<file path="src/rtl/bcd_stopwatch_ctrl_if.sv">
// Command/readout bundle between the front panel and the stopwatch sequencer.
// The master drives the command pulses and observes the count outputs.
interface bcd_stopwatch_ctrl_if;
    logic        start;
    logic        stop;
    logic        clear;
    logic        lap;
    logic [15:0] q;
    logic [15:0] lap_q;
    logic        lap_valid;
    logic        tick;
    logic        running;
    logic        done;

    modport master (
        output start, stop, clear, lap,
        input  q, lap_q, lap_valid, tick, running, done
    );

    modport slave (
        input  start, stop, clear, lap,
        output q, lap_q, lap_valid, tick, running, done
    );
endinterface

</file>
<file path="src/rtl/bcd_stopwatch_ctrl.sv">
// Run/pause/clear sequencer for a 4-digit packed-BCD stopwatch.
// Contains the prescaler, the control FSM, the BCD digit chain and lap capture.
module bcd_stopwatch_ctrl #(
    parameter int          PRESCALE = 10,
    parameter logic [15:0] MAX_BCD  = 16'h9999
) (
    input  logic                   clk,
    input  logic                   reset,
    bcd_stopwatch_ctrl_if.slave    bus
);
    localparam int          PW   = (PRESCALE > 1) ? $clog2(PRESCALE) : 1;
    localparam logic [PW-1:0] LAST = PW'(PRESCALE - 1);

    typedef enum logic [1:0] {IDLE, RUN, PAUSE, DONE} state_t;

    state_t        state, state_nx;
    logic [PW-1:0] presc;
    logic [15:0]   q, q_inc, lap_q;
    logic          lap_valid;
    logic          tick;
    logic          carry;

    // Ripple BCD increment: each digit at 9 wraps to 0 and passes the carry on.
    always_comb begin
        q_inc = q;
        carry = 1'b1;
        for (int unsigned i = 0; i < 4; i++) begin
            if (carry) begin
                if (q[i*4 +: 4] == 4'd9) begin
                    q_inc[i*4 +: 4] = 4'd0;
                end else begin
                    q_inc[i*4 +: 4] = q[i*4 +: 4] + 4'd1;
                    carry           = 1'b0;
                end
            end
        end
    end

    always_ff @(posedge clk) begin
        if (reset) state <= IDLE;
        else       state <= state_nx;
    end

    always_comb begin
        state_nx = state;
        if (bus.clear) begin
            state_nx = IDLE;
        end else begin
            unique case (state)
                IDLE:  if (bus.start) state_nx = RUN;
                RUN: begin
                    if (bus.stop)                   state_nx = PAUSE;
                    else if (tick && q_inc == MAX_BCD) state_nx = DONE;
                end
                PAUSE: if (!bus.stop && bus.start) state_nx = RUN;
                DONE:  state_nx = DONE;
                default: state_nx = IDLE;
            endcase
        end
    end

    always_comb begin
        tick        = (state == RUN) && (presc == LAST) && !bus.stop && !bus.clear;
        bus.tick    = tick;
        bus.running = (state == RUN);
        bus.done    = (state == DONE);
    end

    // Lap samples q before this cycle's increment, so it reads the pre-tick count.
    always_ff @(posedge clk) begin
        if (reset) begin
            q         <= '0;
            presc     <= '0;
            lap_q     <= '0;
            lap_valid <= 1'b0;
        end else begin
            lap_valid <= 1'b0;
            if (bus.clear) begin
                q     <= '0;
                presc <= '0;
            end else begin
                if (state == RUN && !bus.stop)
                    presc <= (presc == LAST) ? '0 : presc + PW'(1);
                if (tick)
                    q <= q_inc;
                if (bus.lap && (state == RUN || state == PAUSE)) begin
                    lap_q     <= q;
                    lap_valid <= 1'b1;
                end
            end
        end
    end

    assign bus.q         = q;
    assign bus.lap_q     = lap_q;
    assign bus.lap_valid = lap_valid;
endmodule

</file>
<file path="src/flat_wrapper.sv">
// flat-port wrapper written by rule: the top's interface ports become plain ports
module bcd_stopwatch_ctrl_flat 
#(
    parameter int          PRESCALE = 10,
    parameter logic [15:0] MAX_BCD  = 16'h9999
)
  (clk, reset, bus_start, bus_stop, bus_clear, bus_lap, bus_q, bus_lap_q, bus_lap_valid, bus_tick, bus_running, bus_done);
  bcd_stopwatch_ctrl_if bus_i ();
  input  logic clk;
  input  logic reset;
  input wire logic [$bits(bus_i.start)-1:0] bus_start;
  input wire logic [$bits(bus_i.stop)-1:0] bus_stop;
  input wire logic [$bits(bus_i.clear)-1:0] bus_clear;
  input wire logic [$bits(bus_i.lap)-1:0] bus_lap;
  output wire logic [$bits(bus_i.q)-1:0] bus_q;
  output wire logic [$bits(bus_i.lap_q)-1:0] bus_lap_q;
  output wire logic [$bits(bus_i.lap_valid)-1:0] bus_lap_valid;
  output wire logic [$bits(bus_i.tick)-1:0] bus_tick;
  output wire logic [$bits(bus_i.running)-1:0] bus_running;
  output wire logic [$bits(bus_i.done)-1:0] bus_done;
  assign bus_i.start = bus_start;
  assign bus_i.stop = bus_stop;
  assign bus_i.clear = bus_clear;
  assign bus_i.lap = bus_lap;
  assign bus_q = bus_i.q;
  assign bus_lap_q = bus_i.lap_q;
  assign bus_lap_valid = bus_i.lap_valid;
  assign bus_tick = bus_i.tick;
  assign bus_running = bus_i.running;
  assign bus_done = bus_i.done;
  bcd_stopwatch_ctrl #(.PRESCALE(PRESCALE), .MAX_BCD(MAX_BCD)) u_core (.clk(clk), .reset(reset), .bus(bus_i));
endmodule
</file>
<file path="config.mk">
export PLATFORM = asap7
export DESIGN_NAME = bcd_stopwatch_ctrl_flat
export DESIGN_NICKNAME = d
export VERILOG_FILES = /design/src/rtl/bcd_stopwatch_ctrl_if.sv /design/src/rtl/bcd_stopwatch_ctrl.sv /design/src/flat_wrapper.sv
export SDC_FILE = /design/constraint.sdc
export NUM_CORES = 1
export LEC_CHECK = 0
export BUFFER_PORTS_ARGS = -buffer_cell BUFx2_ASAP7_75t_R
export CELL_PAD_IN_SITES_DETAIL_PLACEMENT = 0
export CELL_PAD_IN_SITES_GLOBAL_PLACEMENT = 1
export CORE_MARGIN = 3
export CORE_UTILIZATION = 30
export CORNER = BC
export DETAILED_ROUTE_END_ITERATION = 7
export PLACE_DENSITY_LB_ADDON = 0.1
export SYNTH_ARGS = -nofsm -noshare
export SYNTH_HDL_FRONTEND = slang
export SYNTH_SLANG_ARGS = --single-unit
</file>
<file path="constraint.sdc">
# times in ps, capacitances in fF
create_clock -name clk -period 280 [get_ports clk]
set_clock_uncertainty 20 [all_clocks]
set_input_delay 28 -clock clk [delete_from_list [all_inputs] [get_ports clk]]
set_output_delay 28 -clock clk [all_outputs]
set_load 3 [all_outputs]
</file>
==> reports/qor.yml, run 1 <==
status:
  status: "finished, final reports clean"
sta:
  rsz0062_at_grt: "no"
  fmax_ghz: 3.753
  finalSetupTns_ps: 0
  min_period_ps: 266.4
  relSlewSlack_pct: 73.82
  whs_ps: 7.957
  hold_viol: 0
  slew_violations: 0
  worstMarginPinSlew_ps: 83.78
  post-route-period-util_pct: 95.16
  finalSetupViolCount: 0
routing:
  viasPerCell: 6.184
  drc: 0
  first_pass_iters: 4
  drt-total-wl_um: 728
  antenna_left: 0
  wire_per_inst_um: 1.973
  vias: 2282
  drt_iter0_markers: 54
floorplanning:
  die-area_um2: 258.7
  ios: 42
  core_um2: 97.63
  die_y_um: 16.09
  start_util_pct: 31.26
  rows: 36
  die_w_um: 16.09
clock_tree:
  cts_root_buf: "BUFx2"
  path_clk_slew_ps: 28
  cts_sinks: 39
  cts_setup_buffers: 0
  cts_buffers: 5
  tritoncts: "done"
  clkLatencyLatePin_ps: 40
  cts.path.max_buffers: 2
  htree_levels: 2
logic_synthesis:
  synthFlopType: "DFFHQNx1"
  synth.top_cell.area_share_pct: 37.27
  syn-cell-area_um2: 30.52
  synth_compound_area_share_pct: 20.07
  syn_avg_cell_area_um2: 0.1221
  async_reset_ff_share_pct: 0
  synth-xor-area-share_pct: 3.727
  synth_comb_area_leader: "simple AND/OR/NAND/NOR gates"
  ys_warn_count: 1
  synth-seq-cells: 39
  synth_fa_ha_area_share_pct: 0
  synth_cells: 250
  synth_area_leaders: "DFFHQNx1 37%, OA211x2 8.4%, NAND2x1 7.5%, INVx1 5.4%, OR4x1 4.3%"
  synth_nets: 256
  yosys.area_share.simple_pct: 26.95
  yosysUniqueCellTypes: 34
  yosys.area.top_type: "DFFHQNx1"
  seq_area_frac_synth_pct: 37.27
critical_path:
  worst-setup-path-type: "reg2out"
  arrival_ps: 218
  cp-start-kind: "register"
  cp-end-kind: "output port"
  critical_path.startpoint: "u_core.state[1]"
  cp_max_fo: 18
  timing.rr.start: "u_core.bus.q[1]"
  crit_required_ps: 232
power:
  intPower_uw: 282.5
  powerDensity_nw_per_um2: 10230
  combinationalPowerShare_pct: 7.3
  seq_power_share_pct: 57.9
  p_clk_share_pct: 34.8
  ir_worst_vdd_v: 0.002525
  switching_share_pct: 23.79
  p_sw_uw: 88.16
  p_leak_uw: 0.02465
grt:
  gr-max-usage-layer: "M2"
  grt_util_m4_pct: 2.137
  grt_pass1_wl_um: 1120
  grt_overflow_total: 0
  track_usage_pct: 3.345
  m3_usage_pct: 5.836
  grt_pass1_vias: 1992
  grt_max_degree: 19
  grtUsagem2_pct: 7.470
finish:
  area_delta_synth_final_pct: 18.78
  diodes: 0
  finalNetCount: 302
  ff_latch_area_um2: 11.37
  fillers: 518
  multi_input_area_um2: 15.48
  final_layout_size_suffix_gt1_share_pct: 43.43
job:
  max_cap_viol_count: 0
min_path:
  hp-start: "reset"
  hold_path_class: "in2reg"
place:
  dp_hpwl_um: 561.9
  portBuffers: 41
  place_congestion: 0.5433
-- worst max-delay path, cell delays in order, from the launching register on --
cell and delay (ps):
DFFHQNx1 45, INVx2 7, OR4x1 32, OR4x1 30, BUFx4f 23, NOR2x1 16, BUFx2 20
-- timing repair --
action                                  in CTS  in global routing
hold buffers                                 7                  0
hold endpoints to repair                     6                  0
endpoints found under the setup margin       0                  1
gates resized for setup                      0                  1
-- synth_stat cells, types with 2 or more instances --
| cell type | instances |
|---|---|
| INVx2 | 4 |
| AOI221x1 | 2 |
| OR4x1 | 13 |
| NAND2x1 | 26 |
| DFFHQNx1 | 39 |
| XNOR2x2 | 5 |
| AND4x1 | 4 |
| OR2x2 | 2 |
| AND3x1 | 6 |
| INVx1 | 38 |
| OR3x1 | 9 |
| BUFx2 | 14 |
| AND2x2 | 12 |
| OA21x2 | 9 |
| OA211x2 | 22 |
| BUFx4f | 2 |
| OR4x2 | 2 |
| AO21x1 | 10 |
| BUFx3 | 2 |
| NOR2x1 | 6 |
| OAI21x1 | 2 |
| AOI21x1 | 5 |
| OR3x2 | 2 |
| OR5x1 | 4 |
-- power groups by stage --
stage          logic [uW]  clock network (uW)  registers (uW)
2_1_floorplan        17.8                   0             224
6_report             26.9                 129             215
4_1_cts              27.6                 132             215
3_5_place_dp         25.9                   0             223
3_3_place_gp         26.0                   0             223
5_1_grt              29.0                 137             215
-- metrics by stage --
step	utilization, %	instances	worst slack (ps)	total power, uW	instance area, um^2
after detailed placement	35.81	354	26.28	249.0	34.96
after global placement	35.81	354	27.77	249.1	34.96
after global routing	37.13	369	2.098	381.1	36.25
after floorplan	-	250	39.26	241.3	30.52
final	37.13	369	13.55	370.6	36.25
after CTS	37.10	369	9.533	374.2	36.22
-- final cells by class --
type,instances,area share (%)
Inverter,44,5.752
Multi-Input combinational cell,148,42.72
Clock buffer,8,2.051
Timing Repair Buffer,58,12.31
Tap cell,72,5.792
Sequential cell,39,31.38
-- per-layer routing --
layer	vias to the layer above	wire, um
M7	-	0
M6	0	0
M5	0	26
M4	35	76
M3	111	310
M2	1205	315
M1	931	-
-- logic make-up after synthesis --
logic type,count (synthesis)
AO/OA/AOI/OAI,53
XOR/XNOR,7
buffers and inverters,63
flip-flops,39
AND/OR/NAND/NOR,88
-- cell usage in the layout, fill, tap and decap left out, types with 2 or more instances in the layout --
| cell type | count |
|---|---|
| AND2x2 | 12 |
| AND3x1 | 6 |
| AND4x1 | 4 |
| AO21x1 | 10 |
| AOI21x1 | 5 |
| AOI221x1 | 2 |
| BUFx2 | 55 |
| BUFx3 | 8 |
| DFFHQNx1 | 39 |
| INVx1 | 38 |
| INVx2 | 4 |
| NAND2x1 | 26 |
| NOR2x1 | 6 |
| OA211x2 | 22 |
| OA21x2 | 9 |
| OAI21x1 | 2 |
| OR2x2 | 2 |
| OR3x1 | 9 |
| OR3x2 | 2 |
| OR4x1 | 13 |
| OR4x2 | 2 |
| OR5x1 | 4 |
| XNOR2x2 | 5 |
-- flip-flops by register name, summed over array words and instances (netlist names) --
register,flops
u_core.bus.lap_q,16
u_core.presc,4
u_core.state,2
u_core.bus.lap_valid,1
u_core.bus.q,16
-- worst paths after layout --
path / to / slack (ps) / depth (start not counted)
worst max-delay path: bus_tick / 14 / 6
worst min-delay path: u_core.bus.q[11] / 8 / 4
worst max register to register: u_core.state[1] / 20 / 7
worst min register to register: u_core.bus.lap_q[6] / 32 / 2
Note: power is estimated with default switching activity, not from simulation.
==> inputs of run 2 (changes only) <==
Settings changed: CORE_UTILIZATION 30 to 44.
==> reports/qor.yml, run 2 (synthesis results as in run 1) <==
grt:
  grt_overflow_total: 0  # unchanged
  grt_pass1_vias: 1946  # was 1992
  grt_pass1_wl_um: 1024  # was 1120 um
  grt_max_degree: 34  # was 19
  track_usage_pct: 3.774  # was 3.345%
floorplanning:
  die_w_um: 14.33  # was 16.09 um
  rows: 29  # was 36
  ios: 42  # unchanged
  die-area_um2: 205.3  # was 258.7 um^2
  core_um2: 64.69  # was 97.63 um^2
  start_util_pct: 47.17  # was 31.26%
  die_y_um: 14.33  # was 16.09 um
routing:
  wire_per_inst_um: 1.845  # was 1.973 um
  vias: 2230  # was 2282
  viasPerCell: 6.299  # was 6.184
  antenna_left: 0  # unchanged
  drt_iter0_markers: 70  # was 54
  first_pass_iters: 4  # unchanged
  drc: 0  # unchanged
  drt-total-wl_um: 653  # was 728 um
power:
  finalPower_uw: 347.2  # was 370.6 uW
  powerDensity_nw_per_um2: 9755  # was 10230 nW/um^2
  p_leak_uw: 0.02446  # was 0.02465 uW
  ir_worst_vdd_v: 0.002321  # was 0.002525 V
place:
  portBuffers: 41  # unchanged
  dpl_cell_area_um2: 34.47  # was 34.96 um^2
  place_congestion: 0.5198  # was 0.5433
  dp_hpwl_um: 506.3  # was 561.9 um
clock_tree:
  htree_levels: 2  # unchanged
  path_clk_slew_ps: 27  # was 28 ps
  tritoncts: "done"  # unchanged
  cts_sinks: 39  # unchanged
  cts.path.max_buffers: 2  # unchanged
  clkLatencyLatePin_ps: 39  # was 40 ps
  cts_root_buf: "BUFx2"  # unchanged
  cts_buffers: 5  # unchanged
sta:
  relSlewSlack_pct: 75.41  # was 73.82%
  finalSetupTns_ps: 0  # unchanged
  rsz0062_at_grt: "no"  # unchanged
  post-route-period-util_pct: 95.10  # was 95.16%
  worstMarginPinSlew_ps: 78.69  # was 83.78 ps
  finalSetupViolCount: 0  # unchanged
  fmax_ghz: 3.756  # was 3.753 GHz
  hold_viol: 0  # unchanged
  min_period_ps: 266.3  # was 266.4 ps
  slew_violations: 0  # unchanged
finish:
  final_cell_mix: "53 x BUFx2, 38 x INVx1, 38 x DFFHQNx1"  # was 55 x BUFx2, 39 x DFFHQNx1, 38 x INVx1
  diodes: 0  # unchanged
  largestRegisters: "u_core.bus.lap_q: 16 flops, u_core.bus.q: 16 flops, u_core.presc: 4 flops"  # unchanged
  area_delta_synth_final_pct: 16.63  # was 18.78%
  finalNetCount: 301  # was 302
  stdcell_area_um2: 35.59  # was 36.25 um^2
  post-route-util_pct: 55.01  # was 37.13%
  layout_commonest_cell: "BUFx2"  # unchanged
  final_layout_size_suffix_gt1_share_pct: 43.58  # was 43.43%
status:
  status: "finished, final reports clean"  # unchanged
min_path:
  hold_path_class: "in2reg"  # unchanged
  hp-start: "bus_start"  # was reset
critical_path:
  cp-end-kind: "output port"  # unchanged
  critical_path.startpoint: "u_core.state[0]"  # was u_core.state[1]
  cp_max_fo: 18  # unchanged
  worst-setup-path-type: "reg2out"  # unchanged
  cp-start-kind: "register"  # unchanged
  crit_required_ps: 232  # about the same
  timing.rr.start: "u_core.bus.q[1]"  # unchanged
  arrival_ps: 218  # about the same
job:
  max_cap_viol_count: 0  # unchanged
-- run 2: where the power goes --
part	switching [uW]	internal (uW)
Combinational	15.0	11.3
Clock	73.1	32.8
Sequential	1.20	214
Total	89.3	258
-- run 2: repair_timing --
| item | 4_1_cts | 5_1_grt |
|---|---|---|
| resized for setup | 0 | 1 |
| endpoints found under the hold margin | 6 | 0 |
| endpoints found under the setup margin | 0 | 1 |
| hold buffers | 6 | 0 |
| setup buffers | 0 | 1 |
-- run 2: per-layer routing --
| layer | up-vias | GRT usage (%) | wire length, um |
|---|---|---|---|
| M1 | 928 | - | - |
| M2 | 1176 | 8.365 | 275 |
| M3 | 98 | 6.871 | 289 |
| M4 | 28 | 2.310 | 69 |
| M5 | 0 | 0.8462 | 18 |
| M6 | 0 | 0 | 0 |
| M7 | - | 0 | 0 |
-- run 2: path summary, 6_finish.rpt --
check                        endpoint  slack, ps  cells past startpoint
setup / recovery             bus_tick         14                      5
hold / removal        u_core.state[1]          4                      4
setup reg to reg     u_core.bus.q[13]         28                      6
hold reg to reg   u_core.bus.lap_q[0]         32                      2
-- run 2: layout make-up --
type                    count  area (um^2)
well taps                  58        1.691
multi-input cells         148        15.48
clock buffers               6       0.4374
repair buffers             57        4.359
clock inverters             2       0.1458
flip-flops and latches     39        11.39
inverters                  44        2.085
fillers                   384        29.10
-- run 2: per-stage QoR --
stage | std cells | setup WS (ps) | hold WS, ps
after floorplan | 250 | 39.26 | 20.50
after global placement | 339 | 27.84 | 31.26
after detailed placement | 339 | 27.43 | 31.27
after CTS | 353 | 2.502 | 2.682
after global routing | 354 | 2.874 | 3.000
final | 354 | 13.73 | 3.924
-- run 2: worst max-delay path, stage by stage, from the launching register on --
cell	delay [ps]
DFFHQNx2	49
OR4x1	36
OR4x1	29
BUFx3	24
NOR2x1	18
BUFx2	20
==> inputs of run 3 (changes only) <==
Settings changed: ABC_AREA from default to 1, HOLD_SLACK_MARGIN from default to 3.0.
==> reports/qor.yml, run 3 <==
status:
  status: "finished, final reports clean"  # unchanged
power:
  p_leak_uw: 0.02596  # was 0.02446 uW
  powerDensity_nw_per_um2: 9453  # was 9755 nW/um^2
  ir_worst_vdd_v: 0.002663  # was 0.002321 V
grt:
  grt_overflow_total: 0  # unchanged
  grt_max_degree: 33  # was 34
  grt_pass1_vias: 2185  # was 1946
  track_usage_pct: 4.000  # was 3.774%
  grt_pass1_wl_um: 1112  # was 1024 um
logic_synthesis:
  yosysUniqueCellTypes: 27  # was 34
  seq_area_frac_synth_pct: 33.78  # was 37.27%
  synth-seq-cells: 39  # unchanged
  synthFlopType: "DFFHQNx1"  # unchanged
  synth_area_leaders: "DFFHQNx1 34%, NAND2x1 9.1%, OA211x2 7.3%, NOR2x1 6.5%, OA21x2 6.1%"  # was DFFHQNx1 37%, OA211x2 8.4%, NAND2x1 7.5%, INVx1 5.4%, OR4x1 4.3%
  syn-cell-area_um2: 33.67  # was 30.52 um^2
  synth_nets: 279  # was 256
  ys_warn_count: 1  # unchanged
  syn_avg_cell_area_um2: 0.1233  # was 0.1221 um^2
  synth.top_cell.area_share_pct: 33.78  # was 37.27%
  yosys.area.top_type: "DFFHQNx1"  # unchanged
  synth_most_common_cell: "INVx1"  # was DFFHQNx1
  async_reset_ff_share_pct: 0  # unchanged
  synth_cells: 273  # was 250
  synth_common_cells: "41 x INVx1, 39 x DFFHQNx1, 35 x NAND2x1"  # was 39 x DFFHQNx1, 38 x INVx1, 26 x NAND2x1
clock_tree:
  cts_buffers: 5  # unchanged
  cts_root_buf: "BUFx2"  # unchanged
  htree_levels: 2  # unchanged
  clkLatencyLatePin_ps: 40  # was 39 ps
  cts.path.max_buffers: 2  # unchanged
  path_clk_slew_ps: 26  # was 27 ps
  ctsResizeCount: 0  # unchanged
  cts_setup_buffers: 0  # unchanged
  tritoncts: "done"  # unchanged
  hold_buffers: 9  # was 6
  cts_sinks: 39  # unchanged
place:
  post-place-ws_ps: 41.68  # was 27.43 ps
  place_congestion: 0.5268  # was 0.5198
  dp_hpwl_um: 562.4  # was 506.3 um
  portBuffers: 41  # unchanged
floorplanning:
  ios: 42  # unchanged
  die_w_um: 14.75  # was 14.33 um
  core_um2: 72.77  # was 64.69 um^2
  die_y_um: 14.75  # was 14.33 um
  die-area_um2: 217.5  # was 205.3 um^2
  rows: 31  # was 29
  start_util_pct: 46.26  # was 47.17%
critical_path:
  crit_required_ps: 232  # about the same
  r2r_cells: 11  # was 6
  cp-end-kind: "output port"  # unchanged
  crit_end: "bus_tick"  # unchanged
  r2r_slack_ps: 36  # was 28 ps
  crit_cells: 5  # unchanged
  crit_slowest_cell: "DFFHQNx1"  # was DFFHQNx2
  r2r-end: "u_core.state[1]"  # was u_core.bus.q[13]
  cpPeakStageDelay_ps: 61  # was 49 ps
  timing.rr.start: "u_core.bus.q[1]"  # unchanged
  cp_max_fo: 10  # was 18
  worst-setup-path-type: "reg2out"  # unchanged
  critical_path.startpoint: "u_core.state[0]"  # unchanged
  arrival_ps: 202  # was 218 ps
  cpLargestDelayFamily: "flip-flops"  # was simple AND/OR/NAND/NOR gates
  cp-start-kind: "register"  # unchanged
  path_buf_inv: 2  # unchanged
  cp_cell_sequence: "NOR2x2 > NAND2x2 > NOR2x1 > BUFx3 > BUFx2"  # was OR4x1 > OR4x1 > BUFx3 > NOR2x1 > BUFx2
job:
  max_cap_viol_count: 0  # unchanged
sta:
  slew_violations: 0  # unchanged
  hold_viol: 0  # unchanged
  setup_ws_ps: 30.07  # was 13.73 ps
  relSlewSlack_pct: 70.89  # was 75.41%
  finalSetupTns_ps: 0  # unchanged
  whs_ps: 10.38  # was 3.924 ps
  post-route-period-util_pct: 89.26  # was 95.10%
  rsz0062_at_grt: "no"  # unchanged
  finalSetupViolCount: 0  # unchanged
  fmax_ghz: 4.001  # was 3.756 GHz
  min_period_ps: 249.9  # was 266.3 ps
  worstMarginPinSlew_ps: 93.14  # was 78.69 ps
routing:
  antenna_left: 0  # unchanged
  drt-total-wl_um: 718  # was 653 um
  drt-m2-wl_um: 320  # was 275 um
  vias: 2309  # was 2230
  dr_wl_m3_um: 322  # was 289 um
  first_pass_iters: 4  # unchanged
  wl_m4_um: 65  # was 69 um
  drt_iter0_markers: 60  # was 70
  drc: 0  # unchanged
  viasPerCell: 5.966  # was 6.299
  wire_per_inst_um: 1.855  # was 1.845 um
finish:
  diodes: 0  # unchanged
  area_delta_synth_final_pct: 17.32  # was 16.63%
  ff_latch_area_um2: 11.37  # was 11.39 um^2
  finalNetCount: 331  # was 301
  layout_commonest_cell: "BUFx2"  # unchanged
  fillers: 419  # was 384
  final_cell_mix: "55 x BUFx2, 41 x INVx1, 39 x DFFHQNx1"  # was 53 x BUFx2, 38 x INVx1, 38 x DFFHQNx1
  final_layout_size_suffix_gt1_share_pct: 41.54  # was 43.58%
  largestRegisters: "u_core.bus.lap_q: 16 flops, u_core.bus.q: 16 flops, u_core.presc: 4 flops"  # unchanged
  multi_input_area_um2: 19.16  # was 15.48 um^2
min_path:
  hold_path_class: "in2reg"  # unchanged
## run 3: cell types whose count changed after synthesis, sizes merged, moves of 11 or more
cell   change
OR4       -13
BUF       -11
NOR2      +28
OA21      +11
NAND2     +16
OR3       -12
## run 3: worst min-delay path by stage
stage | startpoint | to | slack (ps) | cells after the start
after floorplan | bus_stop | u_core.state[0] | 8 | 1
after global placement | bus_stop | u_core.state[0] | 22 | 2
after detailed placement | bus_stop | u_core.state[0] | 23 | 2
after CTS | bus_start | u_core.state[0] | 9 | 5
after global routing | bus_start | u_core.state[0] | 10 | 5
final | bus_start | u_core.state[0] | 10 | 5
## run 3: worst min-delay path, delay by kind of cell
kind / cells / cell delay [ps]
buffers and inverters: 4 / 43
AOI/OAI and AO/OA: 1 / 11
## run 3: through the flow
| stage | power (uW) | cells | cell area, um^2 | utilization [%] |
|---|---|---|---|---|
| 5_1_grt | 382.8 | 387 | 39.50 | 54.28 |
| 2_1_floorplan | 245.5 | 273 | 33.67 | - |
| 3_3_place_gp | 253.6 | 371 | 38.13 | 52.39 |
| 4_1_cts | 375.8 | 387 | 39.50 | 54.28 |
| 6_report | 373.4 | 387 | 39.50 | 54.28 |
| 3_5_place_dp | 253.5 | 371 | 38.13 | 52.39 |
## run 3: area by class of cell
cell class / count / share of cell area, %
clock buffer: 7 / 1.809
inverter: 51 / 6.423
multi-input combinational: 175 / 48.50
sequential: 39 / 28.79
tap: 62 / 4.577
timing repair buffer: 53 / 9.893
## run 3: cell families after synthesis
group                  share of synthesized area [%]
AO/OA/AOI/OAI                                  22.69
XOR/XNOR                                       3.378
buffers and inverters                          9.311
flip-flops                                     33.78
AND/OR/NAND/NOR                                30.84
## run 3: routing by layer
metal,part of all wire (%),vias to the layer above,global-route usage (%)
M7,0,-,0
M4,9.1,26,2.130
M2,45,1223,9.027
M1,-,979,-
M6,0,0,0
M3,45,81,7.536
M5,1.4,0,0.7277
## run 3: report_power, final
| group | total (uW) | switching, uW | leakage, uW | internal (uW) |
|---|---|---|---|---|
| clock network | 126 | 69.5 | 0.000533 | 56.9 |
| registers | 217 | 3.04 | 0.00642 | 214 |
| logic | 30.3 | 16.4 | 0.0190 | 13.8 |
